<file path="src/rtl/struct_rr_merge_pkg.sv">
// +--------------------------------------------------------------------------+
// | rr_merge_pkg : shared types and helpers for the struct_rr_merge block    |
// | Revision     : 1.0                                                       |
// +--------------------------------------------------------------------------+
`default_nettype none

package rr_merge_pkg;

  localparam int NUM   = 5;
  localparam int DSIZE = 10;
  localparam int OP_W  = 4;
  localparam int CH_W  = $clog2(NUM);

  typedef struct packed {
    logic [OP_W-1:0]  op;
    logic [DSIZE-1:0] data;
    logic [CH_W-1:0]  ch;
    logic             last;
  } rec_t;

  typedef enum logic {
    IDLE = 1'b0,
    LOCK = 1'b1
  } arb_st_t;

  // Cyclic successor; NUM need not be a power of two.
  function automatic int unsigned rr_next(input int unsigned cur, input int unsigned num);
    return (cur == num - 1) ? 0 : cur + 1;
  endfunction

endpackage

`default_nettype wire

</file>
<file path="src/rtl/struct_rr_merge_rec_fifo.sv">
// +--------------------------------------------------------------------------+
// | rec_fifo : synchronous FIFO of packed records with count, full, empty    |
// | Revision : 1.0                                                           |
// +--------------------------------------------------------------------------+
`default_nettype none

module rec_fifo #(
  parameter int W     = 18,
  parameter int DEPTH = 4
) (
  input  logic                     clock,
  input  logic                     rst,
  input  logic                     push_i,
  input  logic [W-1:0]             din_i,
  input  logic                     pop_i,
  output logic [W-1:0]             dout_o,
  output logic [$clog2(DEPTH):0]   cnt_o,
  output logic                     full_o,
  output logic                     empty_o
);

  localparam int AW = $clog2(DEPTH);

  logic [W-1:0]  mem_q [DEPTH];
  logic [AW-1:0] wr_q;
  logic [AW-1:0] rd_q;
  logic [AW:0]   cnt_q;
  logic [AW:0]   cnt_d;
  logic          do_push;
  logic          do_pop;

  assign full_o  = (cnt_q == (AW+1)'(DEPTH));
  assign empty_o = (cnt_q == '0);
  assign do_push = push_i && !full_o;
  assign do_pop  = pop_i && !empty_o;
  assign cnt_o   = cnt_q;
  // Head reads as zero when empty so the output record is clean after reset.
  assign dout_o  = empty_o ? '0 : mem_q[rd_q];

  always_comb begin
    cnt_d = cnt_q;
    if (do_push && !do_pop) begin
      cnt_d = cnt_q + 1'b1;
    end else if (!do_push && do_pop) begin
      cnt_d = cnt_q - 1'b1;
    end
  end

  always_ff @(posedge clock) begin
    if (rst) begin
      wr_q  <= '0;
      rd_q  <= '0;
      cnt_q <= '0;
    end else begin
      if (do_push) begin
        mem_q[wr_q] <= din_i;
        wr_q        <= wr_q + 1'b1;
      end
      if (do_pop) begin
        rd_q <= rd_q + 1'b1;
      end
      cnt_q <= cnt_d;
    end
  end

endmodule

`default_nettype wire

</file>
<file path="src/rtl/struct_rr_merge.sv">
// +--------------------------------------------------------------------------+
// | struct_rr_merge : N-to-1 round-robin record merger with optional packet  |
// |                   lock, feeding a registered output FIFO                 |
// | Revision        : 1.0                                                    |
// +--------------------------------------------------------------------------+
`default_nettype none

module struct_rr_merge #(
  parameter int NUM      = 5,
  parameter int DSIZE    = 10,
  parameter int OP_W     = 4,
  parameter int DEPTH    = 4,
  parameter int PKT_MODE = 0
) (
  input  logic                                 clock,
  input  logic                                 rst,
  input  logic [NUM-1:0]                       in_vld,
  output logic [NUM-1:0]                       in_rdy,
  input  logic [NUM*OP_W-1:0]                  in_op,
  input  logic [NUM*DSIZE-1:0]                 in_data,
  input  logic [NUM-1:0]                       in_last,
  output logic                                 out_vld,
  input  logic                                 out_rdy,
  output logic [OP_W+DSIZE+$clog2(NUM):0]      out_rec,
  output logic [$clog2(DEPTH):0]               fifo_cnt
);

  import rr_merge_pkg::*;

  localparam int CHW   = $clog2(NUM);
  localparam int REC_W = OP_W + DSIZE + CHW + 1;

  arb_st_t          state_q;
  logic [CHW-1:0]   rr_ptr_q;
  logic [CHW-1:0]   lock_ch_q;
  logic             grant_vld;
  logic [CHW-1:0]   grant_ch;
  logic             accept;
  logic             fifo_full;
  logic             fifo_empty;
  logic             rec_last;
  logic [REC_W-1:0] rec_in;

  always_comb begin
    int idx;
    idx       = 0;
    grant_vld = 1'b0;
    grant_ch  = '0;
    if (state_q == LOCK) begin
      grant_vld = in_vld[lock_ch_q];
      grant_ch  = lock_ch_q;
    end else begin
      for (int k = 0; k < NUM; k++) begin
        idx = int'(rr_ptr_q) + k;
        if (idx >= NUM) begin
          idx = idx - NUM;
        end
        if (!grant_vld && in_vld[idx]) begin
          grant_vld = 1'b1;
          grant_ch  = CHW'(idx);
        end
      end
    end
  end

  // Full blocks the push even when a pop coincides, keeping out_rdy off the in_rdy path.
  assign accept   = grant_vld && !fifo_full && !rst;
  assign rec_last = (PKT_MODE != 0) ? in_last[grant_ch] : 1'b1;
  assign rec_in   = {in_op[int'(grant_ch)*OP_W +: OP_W],
                     in_data[int'(grant_ch)*DSIZE +: DSIZE],
                     grant_ch, rec_last};

  always_comb begin
    in_rdy = '0;
    if (accept) begin
      in_rdy[grant_ch] = 1'b1;
    end
  end

  always_ff @(posedge clock) begin
    if (rst) begin
      state_q   <= IDLE;
      rr_ptr_q  <= '0;
      lock_ch_q <= '0;
    end else if (accept) begin
      if (state_q == IDLE) begin
        rr_ptr_q <= CHW'(rr_next(32'(grant_ch), NUM));
        if ((PKT_MODE != 0) && !in_last[grant_ch]) begin
          state_q   <= LOCK;
          lock_ch_q <= grant_ch;
        end
      end else if (in_last[lock_ch_q]) begin
        state_q  <= IDLE;
        rr_ptr_q <= CHW'(rr_next(32'(lock_ch_q), NUM));
      end
    end
  end

  rec_fifo #(
    .W     (REC_W),
    .DEPTH (DEPTH)
  ) u_fifo (
    .clock   (clock),
    .rst     (rst),
    .push_i  (accept),
    .din_i   (rec_in),
    .pop_i   (out_vld && out_rdy),
    .dout_o  (out_rec),
    .cnt_o   (fifo_cnt),
    .full_o  (fifo_full),
    .empty_o (fifo_empty)
  );

  assign out_vld = !fifo_empty;

endmodule

`default_nettype wire

</file>
<file path="config.mk">
export PLATFORM = ihp-sg13g2
export DESIGN_NAME = struct_rr_merge
export DESIGN_NICKNAME = d
export VERILOG_FILES = /design/src/rtl/struct_rr_merge_pkg.sv /design/src/rtl/struct_rr_merge_rec_fifo.sv /design/src/rtl/struct_rr_merge.sv
export SDC_FILE = /design/constraint.sdc
export NUM_CORES = 1
export LEC_CHECK = 0
export BUFFER_PORTS_ARGS = -buffer_cell sg13g2_buf_2
export CORE_ASPECT_RATIO = 0.75
export CORE_MARGIN = 20
export CORE_UTILIZATION = 30
export CTS_BUF_LIST = sg13g2_buf_8
export DETAILED_ROUTE_END_ITERATION = 7
export RECOVER_POWER = 50
export SYNTH_ARGS = -nofsm -noshare
export SYNTH_HDL_FRONTEND = slang
export SYNTH_SLANG_ARGS = --single-unit
</file>
<file path="constraint.sdc">
create_clock -name clock -period 2.6 [get_ports clock]
set_clock_uncertainty 0.05 [all_clocks]
set_input_delay 0.39 -clock clock [delete_from_list [all_inputs] [get_ports clock]]
set_output_delay 0.39 -clock clock [all_outputs]
set_load 0.01 [all_outputs]
</file>
==> impl_metrics.py, run 1 <==
metrics = {
    "critical_path": {
        "timing.rr.end": "u_fifo.mem_q[1][3]$_DFFE_PP_",
        "cp-end-kind": "output pin",
        "r2r_slack_ps": 160,
        "r2r_cells": 13,
        "crit_required_ps": 2160,
        "r2r_start": "rr_ptr_q[2]$_SDFFE_PP0P_",
        "worstSetupEndpoint": "in_rdy[1]",
        "path_max_fanout": 7,
        "crit_arrival_ps": 2040,
        "crit_path_start": "rr_ptr_q[0]$_SDFFE_PP0P_",
        "critPathKind": "flip-flop to output pin",
        "start_kind": "flip-flop",
    },
    "clocking": {
        "clkSlewWorstSetupHoldPaths_ps": 30,
        "cts_root_buffer": "buf_8",
        "htree_levels": 4,
        "insertion_delay_ps": 230,
        "cts_hold_buf": 0,
        "cts_tree": "built",
        "cts_buffers": 17,
        "cts_buffer_depth": 2,
        "clock-sinks": 81,
    },
    "route": {
        "metal4WireLength_um": 1150,
        "dr.pass1.iters": 5,
        "antenna_left": 0,
        "top_layer": "Metal4",
        "via_per_inst": 6.28,
        "wl_per_cell_um": 30.6,
        "drt_iter0_drc": 376,
        "dr_wl_metal3_um": 14000,
        "wl_metal2_um": 14300,
        "drc": 0,
        "via_count": 6043,
        "drt_wl_total_um": 29500,
    },
    "final_layout": {
        "nets": 1033,
        "syn_to_final_growth_pct": 22.0,
        "final_cell_mix": "buf_1, buf_2, o21ai_1",
        "final_common_cell": "buf_1",
        "postLayoutCoreUtil_pct": 37.9,
        "n_antenna_cell": 0,
        "drive_gt1_share_pct": 15.5,
        "finalInstanceArea_sq_um": 13200,
    },
    "placed_design": {
        "place_congestion": 0.547,
        "pre_cts_slack_ps": -32.8,
        "portBuffers": 105,
        "dpl.hpwl_um": 23600,
        "postPlaceCellArea_sq_um": 12600,
    },
    "run_status": {
        "violations": "max-fanout violations",
        "status": "complete, but fails checks",
    },
    "logic_synthesis": {
        "yosys.area.top_type": "dfrbpq_1",
        "postSynthAreaPerCell_sq_um": 15.5,
        "syn_area_sq_um": 10800,
        "synth_warnings": 1,
        "synth_area_leaders": "dfrbpq_1, a21o_1, o21ai_1",
        "synth_top_cell_area_share_pct": 36.7,
        "syn_inst": 697,
        "synth_seq_cells": 81,
        "yosysUniqueCellTypes": 36,
        "seq_area_frac_synth_pct": 36.7,
    },
    "power_and_ir_drop": {
        "power_w": 0.00672,
        "ir_worst_vdd_uv": 31500,
        "p_leak_nw": 1400,
        "power_density_nw_per_um2": 510,
    },
    "grt": {
        "grt_pass1_vias": 6266,
        "grt_max_degree": 17,
        "grt_pass1_wl_um": 44000,
        "antenna_found_initial": 0,
        "grt_overflow_total": 0,
        "grt_usage_pct": 7.32,
    },
    "flow_run": {
        "drv_cap": 0,
    },
    "floorplanning": {
        "initial_core_util_pct": 31.1,
        "rows": 42,
        "pin_count": 110,
        "tap_cells": 0,
        "dieArea_sq_um": 52900,
        "die_w_um": 259,
        "die_y_um": 204,
        "core_area_sq_um": 34700,
    },
    "timing": {
        "relSlewSlack_pct": 75.3,
        "hold_ws_ps": 247,
        "period_share_pct": 95.4,
        "setup_slack_ps": 121,
        "min_period_ps": 2480,
        "slew_viol_final": 0,
        "setup_viol": 0,
        "hold_viol_final": 0,
        "drv_fanout": 1,
        "tightest_slew_ps": 620,
        "fmax_mhz": 403,
    },
    "worst_hold_path": {
        "worstHoldPathType": "primary input to flip-flop",
    },
}
## power breakdown
part	switching [W]	internal (W)
registers	0.000201	0.00241
clock network	0.000362	0.000494
logic	0.00178	0.00146
## flip-flops by register name, indices dropped and copies added, names as in the netlist, named ones only
| signal | count |
|---|---|
| u_fifo.rd_q | 2 |
| state_q | 1 |
| u_fifo.mem_q | 68 |
| rr_ptr_q | 3 |
| u_fifo.cnt_o | 3 |
| u_fifo.wr_q | 2 |
## layer usage
metal	up-vias	track usage [%]
Metal2	2809	16.4
Metal1	3040	-
Metal4	0	0.236
Metal3	194	13.0
Metal5	-	0
## cell usage after synthesis (all sizes together)
cell    count
inv        14
dfrbpq     81
or3         1
a21oi      17
nand3       8
xor2        2
nor2b      58
or4         3
a21o       73
and3        1
a22oi       2
a221oi     48
nand2b      9
buf        69
o21ai      94
mux2       30
nand4       7
mux4       18
and4        5
nand3b      6
nor2       53
or2         4
and2        7
nor3        8
xnor2       5
tiehi       1
nand2      69
nor4        4
## cell families (layout without fill, tap and decap cells)
kind of cell              after synthesis  after routing  share of synthesized area, %
DFF                                    81             81                          36.7
muxes                                  48             48                          11.4
AOI/OAI and AO/OA                     234            234                          24.6
other                                   1             81                        0.0672
xor gates and xnor gates                7              7                         0.941
buffers and inverters                  83            269                          6.75
and+or+nand+nor                       243            243                          19.6
## worst max-delay path, cell delays in order, from the launching register on
cell and delay, ps:
dfrbpq_2 230, buf_2 130, xnor2_1 130, buf_1 100
a22oi_1 90, nand4_1 190, nand3b_1 150, a221oi_1 160
buf_2 120, nor4_2 50, buf_1 90, nor4_1 210
buf_2 160
## metrics by stage
stage | cells | setup TNS, ps
2_1_floorplan | 777 | 0
3_3_place_gp | 914 | 0
3_5_place_dp | 914 | -32.8
4_1_cts | 946 | 0
5_1_grt | 963 | -35.6
6_report | 963 | 0
## worst min-delay path by stage
stage,from,end,slack [ps],cells after the start
2_1_floorplan,u_fifo.mem_q[1][0]$_DFFE_PP_,u_fifo.mem_q[1][0]$_DFFE_PP_,250,1
3_3_place_gp,u_fifo.mem_q[1][0]$_DFFE_PP_,u_fifo.mem_q[1][0]$_DFFE_PP_,260,1
3_5_place_dp,u_fifo.mem_q[1][2]$_DFFE_PP_,u_fifo.mem_q[1][2]$_DFFE_PP_,260,1
4_1_cts,in_last[0],state_q$_SDFFE_PP0P_,230,2
5_1_grt,in_last[0],state_q$_SDFFE_PP0P_,240,2
6_report,in_last[0],state_q$_SDFFE_PP0P_,250,2
## cell type report
type | count | area (sq um)
clock buffer | 17 | 401
clock inverter | 15 | 81.6
fill | 2264 | 21600
inverter | 14 | 83.5
multi-input combinational | 532 | 6130
sequential | 81 | 3970
tie | 81 | 588
timing repair buffer | 223 | 1920
## what timing repair did
item,CTS,global route
endpoints found under the setup margin,3,55
pin swaps,1,12
gates resized for setup,2,14
setup buffers,0,17
No activity file was read; power rests on OpenSTA's default activity.
==> run 2: changes to the inputs <==
--- a/config.mk
+++ b/config.mk
@@ -7,10 +7,10 @@
 export LEC_CHECK = 0
 export BUFFER_PORTS_ARGS = -buffer_cell sg13g2_buf_2
 export CORE_ASPECT_RATIO = 0.75
-export CORE_MARGIN = 20
-export CORE_UTILIZATION = 30
+export CORE_UTILIZATION = 59
 export CTS_BUF_LIST = sg13g2_buf_8
 export DETAILED_ROUTE_END_ITERATION = 7
+export PLACE_DENSITY = 0.84
 export RECOVER_POWER = 50
 export SYNTH_ARGS = -nofsm -noshare
 export SYNTH_HDL_FRONTEND = slang
==> run 2 against run 1 <==
Against the previous run:
- final area is 0.96% higher
- the flow still finishes with violations (max-fanout violations)
- utilization is 38 points higher
- critical path depth is 5 higher
==> impl_metrics.py, run 2 (same netlist as run 1, synthesis figures left out) <==
metrics = {
    "timing": {
        "tightest_slew_ps": 541,
        "rsz0062_at_grt": "yes",
        "relSlewSlack_pct": 78.4,
        "slew_viol_final": 0,
        "setup_viol": 0,
        "drv_fanout": 1,
        "hold_viol_final": 0,
        "period_share_pct": 97.9,
        "min_period_ps": 2550,
        "fmax_mhz": 393,
    },
    "clocking": {
        "clock-sinks": 81,
        "insertion_delay_ps": 230,
        "cts_hold_buf": 0,
        "cts_buffers": 17,
        "cts_buffer_depth": 2,
        "cts_root_buffer": "buf_8",
        "cts_tree": "built",
        "htree_levels": 4,
        "clkSlewWorstSetupHoldPaths_ps": 30,
    },
    "run_status": {
        "status": "complete, but fails checks",
        "violations": "max-fanout violations",
    },
    "placed_design": {
        "portBuffers": 105,
        "dpl.hpwl_um": 21800,
        "place_congestion": 0.538,
    },
    "grt": {
        "grt_overflow_total": 0,
        "grt_use_metal3_pct": 20.5,
        "grt_use_metal2_pct": 30.9,
        "grt_usage_pct": 12.7,
        "grt_max_degree": 17,
        "top_usage_layer": "Metal2",
        "grt_pass1_wl_um": 43000,
        "antenna_found_initial": 0,
        "grt_pass1_vias": 6291,
        "gr-usage-metal4_pct": 0.393,
    },
    "route": {
        "drt_iter0_drc": 591,
        "via_per_inst": 6.67,
        "dr.pass1.iters": 5,
        "wl_per_cell_um": 29.1,
        "antenna_left": 0,
        "via_count": 6500,
        "drc": 0,
        "drt_wl_total_um": 28300,
    },
    "critical_path": {
        "start_kind": "flip-flop",
        "r2r_cells": 13,
        "r2r_start": "rr_ptr_q[2]$_SDFFE_PP0P_",
        "path_max_fanout": 8,
        "crit_arrival_ps": 2110,
        "timing.rr.end": "u_fifo.mem_q[1][8]$_DFFE_PP_",
        "cp-end-kind": "output pin",
        "critPathKind": "flip-flop to output pin",
        "crit_required_ps": 2160,
        "r2r_slack_ps": 90,
    },
    "final_layout": {
        "final_cell_mix": "buf_2, buf_1, o21ai_1",
        "largest_reg_flops": 68,
        "postLayoutCoreUtil_pct": 75.4,
        "nets": 1044,
        "n_antenna_cell": 0,
        "largest_register": "u_fifo.mem_q",
        "final_common_cell": "buf_2",
        "drive_gt1_share_pct": 17.4,
        "syn_to_final_growth_pct": 23.1,
    },
    "power_and_ir_drop": {
        "power_w": 0.00688,
        "power_density_nw_per_um2": 517,
        "ir_worst_vdd_uv": 8290,
        "p_leak_nw": 362,
    },
    "worst_hold_path": {
        "worstHoldPathType": "primary input to flip-flop",
        "worstHoldPathCells": 2,
        "hp-start": "in_last[0]",
        "hold_path_end": "state_q$_SDFFE_PP0P_",
    },
    "floorplanning": {
        "pin_count": 110,
        "die_y_um": 152,
        "initial_core_util_pct": 61.2,
        "rows": 30,
        "tap_cells": 0,
        "dieArea_sq_um": 29100,
        "core_area_sq_um": 17600,
        "die_w_um": 191,
    },
    "flow_run": {
        "drv_cap": 0,
    },
}
## run 2: changes by cell type in the layout (fill, tap and decap cells not counted), sizes merged
cell | previous run | this run
buf | 240 | 251
## run 2: worst max path at each step
| stage | start | to | slack [ps] |
|---|---|---|---|
| floorplan | in_vld[3] | in_rdy[0] | 260 |
| global placement | in_vld[2] | in_rdy[0] | 30 |
| detailed placement | in_vld[3] | u_fifo.mem_q[2][13]$_DFFE_PP_ | -70 |
| CTS | rr_ptr_q[0]$_SDFFE_PP0P_ | in_rdy[3] | 3 |
| global route | rr_ptr_q[2]$_SDFFE_PP0P_ | in_rdy[3] | -80 |
| finish | rr_ptr_q[2]$_SDFFE_PP0P_ | in_rdy[3] | 50 |
## run 2: final cells by class
class,count,area [sq um]
tie,81,588
sequential,81,3970
timing repair buffer,234,2020
fill,753,4340
clock inverter,15,81.6
multi-input combinational,532,6150
clock buffer,17,401
inverter,14,83.5
## run 2: through the flow
stage	hold WS, ps	setup slack [ps]	cells	cell area, sq um	TNS [ps]
final	259	54.8	974	13300	0
after CTS	249	3.40	935	13000	0
after detailed placement	262	-69.1	899	12400	-1330
after global routing	265	-83.0	974	13300	-413
after global placement	258	32.4	899	12400	0
after floorplan	249	262	777	11400	0
## run 2: worst max-delay path: stages, from the launching register on
cell and delay (ps):
dfrbpq_2 240, buf_8 110, xnor2_1 150, buf_1 110
buf_1 70, buf_1 60, buf_1 70, buf_1 70
buf_1 70, buf_1 70, buf_1 70, a21oi_1 60
nand2b_1 50, or4_1 170, and2_2 220, nand3_1 140
inv_1 50, buf_2 90
## run 2: where the power goes
| group | switching, W | total (W) | internal (W) |
|---|---|---|---|
| Sequential | 0.000207 | 0.00262 | 0.00241 |
| Combinational | 0.00184 | 0.00339 | 0.00155 |
| Clock | 0.000371 | 0.000865 | 0.000494 |
## run 2: routing by layer
layer,wire length [um],vias up
Metal4,2300,19
Metal2,13100,2966
Metal5,138,-
Metal1,-,3064
Metal3,12800,451
## run 2: repair_timing
action                     CTS  global route
pin swaps                    2            18
setup buffers                4            39
setup endpoints to repair   17            55
gates cloned                 0             0
resized for setup            6            20
==> run 3: changes to the inputs <==
--- a/config.mk
+++ b/config.mk
@@ -7,9 +7,11 @@
 export LEC_CHECK = 0
 export BUFFER_PORTS_ARGS = -buffer_cell sg13g2_buf_2
 export CORE_ASPECT_RATIO = 0.75
+export CORE_MARGIN = 18
 export CORE_UTILIZATION = 59
 export CTS_BUF_LIST = sg13g2_buf_8
 export DETAILED_ROUTE_END_ITERATION = 7
+export GPL_TIMING_DRIVEN = 0
 export PLACE_DENSITY = 0.84
 export RECOVER_POWER = 50
 export SYNTH_ARGS = -nofsm -noshare
==> run 3 against run 2 <==
Against the previous run:
- the flow finishes with violations (max-fanout violations, negative setup slack)
- utilization up 4.6 points
- wire length up 17%
- non-clock buffer count grew 53
- final cell count rose by 5.4%
==> impl_metrics.py, run 3 (same netlist as run 1, synthesis figures left out) <==
metrics = {
    "flow_run": {
        "drv_cap": 0,
    },
    "timing": {
        "drv_fanout": 1,
        "min_period_ps": 2670,
        "tns_ps": -151,
        "setup_viol": 5,
        "slew_viol_final": 0,
        "fmax_mhz": 375,
        "rsz0062_at_grt": "yes",
        "setup_slack_ps": -67.0,
        "relSlewSlack_pct": 80.7,
        "hold_viol_final": 0,
        "tightest_slew_ps": 483,
        "period_share_pct": 103,
    },
    "final_layout": {
        "postLayoutCoreUtil_pct": 80.0,
        "largest_reg_flops": 68,
        "n_antenna_cell": 0,
        "final_cell_mix": "buf_2, buf_1, o21ai_1",
        "nets": 1097,
        "final_common_cell": "buf_2",
        "syn_to_final_growth_pct": 30.6,
        "largest_register": "u_fifo.mem_q",
        "drive_gt1_share_pct": 20.6,
    },
    "power_and_ir_drop": {
        "ir_worst_vdd_uv": 7620,
        "p_leak_nw": 330,
        "power_density_nw_per_um2": 544,
        "power_w": 0.00768,
    },
    "placed_design": {
        "portBuffers": 104,
        "dpl.hpwl_um": 24800,
        "place_congestion": 0.531,
    },
    "floorplanning": {
        "die_y_um": 153,
        "core_area_sq_um": 17600,
        "die_w_um": 192,
        "tap_cells": 0,
        "dieArea_sq_um": 29400,
        "rows": 30,
        "pin_count": 110,
        "initial_core_util_pct": 61.2,
    },
    "grt": {
        "grt_pass1_wl_um": 47800,
        "grt_max_degree": 17,
        "grt_pass1_vias": 6634,
        "grt_overflow_total": 0,
        "grt_usage_pct": 14.4,
        "antenna_found_initial": 0,
    },
    "critical_path": {
        "r2r_slack_ps": 0,
        "path_cells": "buf_8 > buf_16 > xnor2_1 > nand3_1 > buf_2 > nand4_1 > buf_1 > nand4_1 > nand3_1 > nor4_2 > nor2_2 > buf_8 > buf_16 > nor3_2 > buf_2",
        "start_kind": "flip-flop",
        "crit_required_ps": 2160,
        "path_max_fanout": 7,
        "crit_slowest_cell": "nor4_2",
        "critPathKind": "flip-flop to output pin",
        "crit_arrival_ps": 2230,
        "cp-end-kind": "output pin",
        "critPathMaxStageDelay_ps": 240,
    },
    "clocking": {
        "cts_buffers": 17,
        "cts_buffer_depth": 2,
        "cts_tree": "built",
        "clkSlewWorstSetupHoldPaths_ps": 30,
        "clock-sinks": 81,
        "htree_levels": 4,
        "cts_root_buffer": "buf_8",
        "insertion_delay_ps": 230,
    },
    "route": {
        "wl_per_cell_um": 32.1,
        "antenna_left": 0,
        "dr.pass1.iters": 4,
        "via_per_inst": 6.79,
        "via_count": 6978,
        "drt_wl_total_um": 33000,
        "drc": 0,
        "drt_iter0_drc": 751,
    },
    "worst_hold_path": {
        "worstHoldPathType": "primary input to flip-flop",
    },
    "run_status": {
        "violations": "max-fanout violations, negative setup slack",
        "status": "complete, but fails checks",
    },
}
==> run 3: cell types whose count changed in the layout (fill, tap and decap cells not counted), moves of 4 or more <==
cell,delta
buf_2,+18
buf_1,+14
buf_8,+10
buf_4,+7
nor2_1,-5
nor2_2,+5
buf_16,+4
==> run 3: path summary, 6_finish.rpt <==
kind / cells after the start / endpoint / from
worst max register to register: 23 / rr_ptr_q[1]$_SDFFE_PP0P_ / rr_ptr_q[2]$_SDFFE_PP0P_
worst min-delay path: 2 / state_q$_SDFFE_PP0P_ / in_last[0]
worst min register to register: 1 / u_fifo.mem_q[2][0]$_DFFE_PP_ / u_fifo.mem_q[2][0]$_DFFE_PP_
worst max-delay path: 15 / in_rdy[0] / rr_ptr_q[2]$_SDFFE_PP0P_
==> run 3: cell type report <==
cell class,count,area (sq um)
timing repair buffer,222,2110
fill,706,3530
buffer,65,693
sequential,81,3970
inverter,14,83.5
clock buffer,17,401
multi-input combinational,532,6180
tie,81,588
clock inverter,15,81.6
==> run 3: per-layer routing <==
metal   track usage [%]  vias to the layer above  wire, um
Metal5           0.0600                        -       273
Metal4             1.23                       40      3360
Metal3             24.1                      571     14900
Metal2             33.3                     3198     14500
Metal1                -                     3169         -
==> run 3: what timing repair did <==
item,in CTS,in global routing
pin swaps,14,29
setup endpoints to repair,72,61
setup buffers,34,40
resized for setup,44,50
hold buffers,0,0
==> run 3: stage by stage <==
stage               hold slack, ps  cell area (sq um)  instances  setup WS [ps]
finish                         252              14100       1027          -67.0
global placement               258              12300        881           -145
global route                   223              14100       1027           -202
CTS                            236              13600        991           2.36
detailed placement             260              12700        930           -607
floorplan                      249              11400        777            262
==> run 3: critical path: cells and delay by family (launching register included) <==
family                    cells  cell delay [ps]
buffers and inverters         7              700
and+or+nand+nor               7              950
xor gates and xnor gates      1              130
DFF                           1              210
==> run 3: power breakdown <==
| group | internal (W) | switching, W |
|---|---|---|
| clock network | 0.000493 | 0.000370 |
| registers | 0.00241 | 0.000198 |
| logic | 0.00205 | 0.00215 |
| total | 0.00496 | 0.00272 |
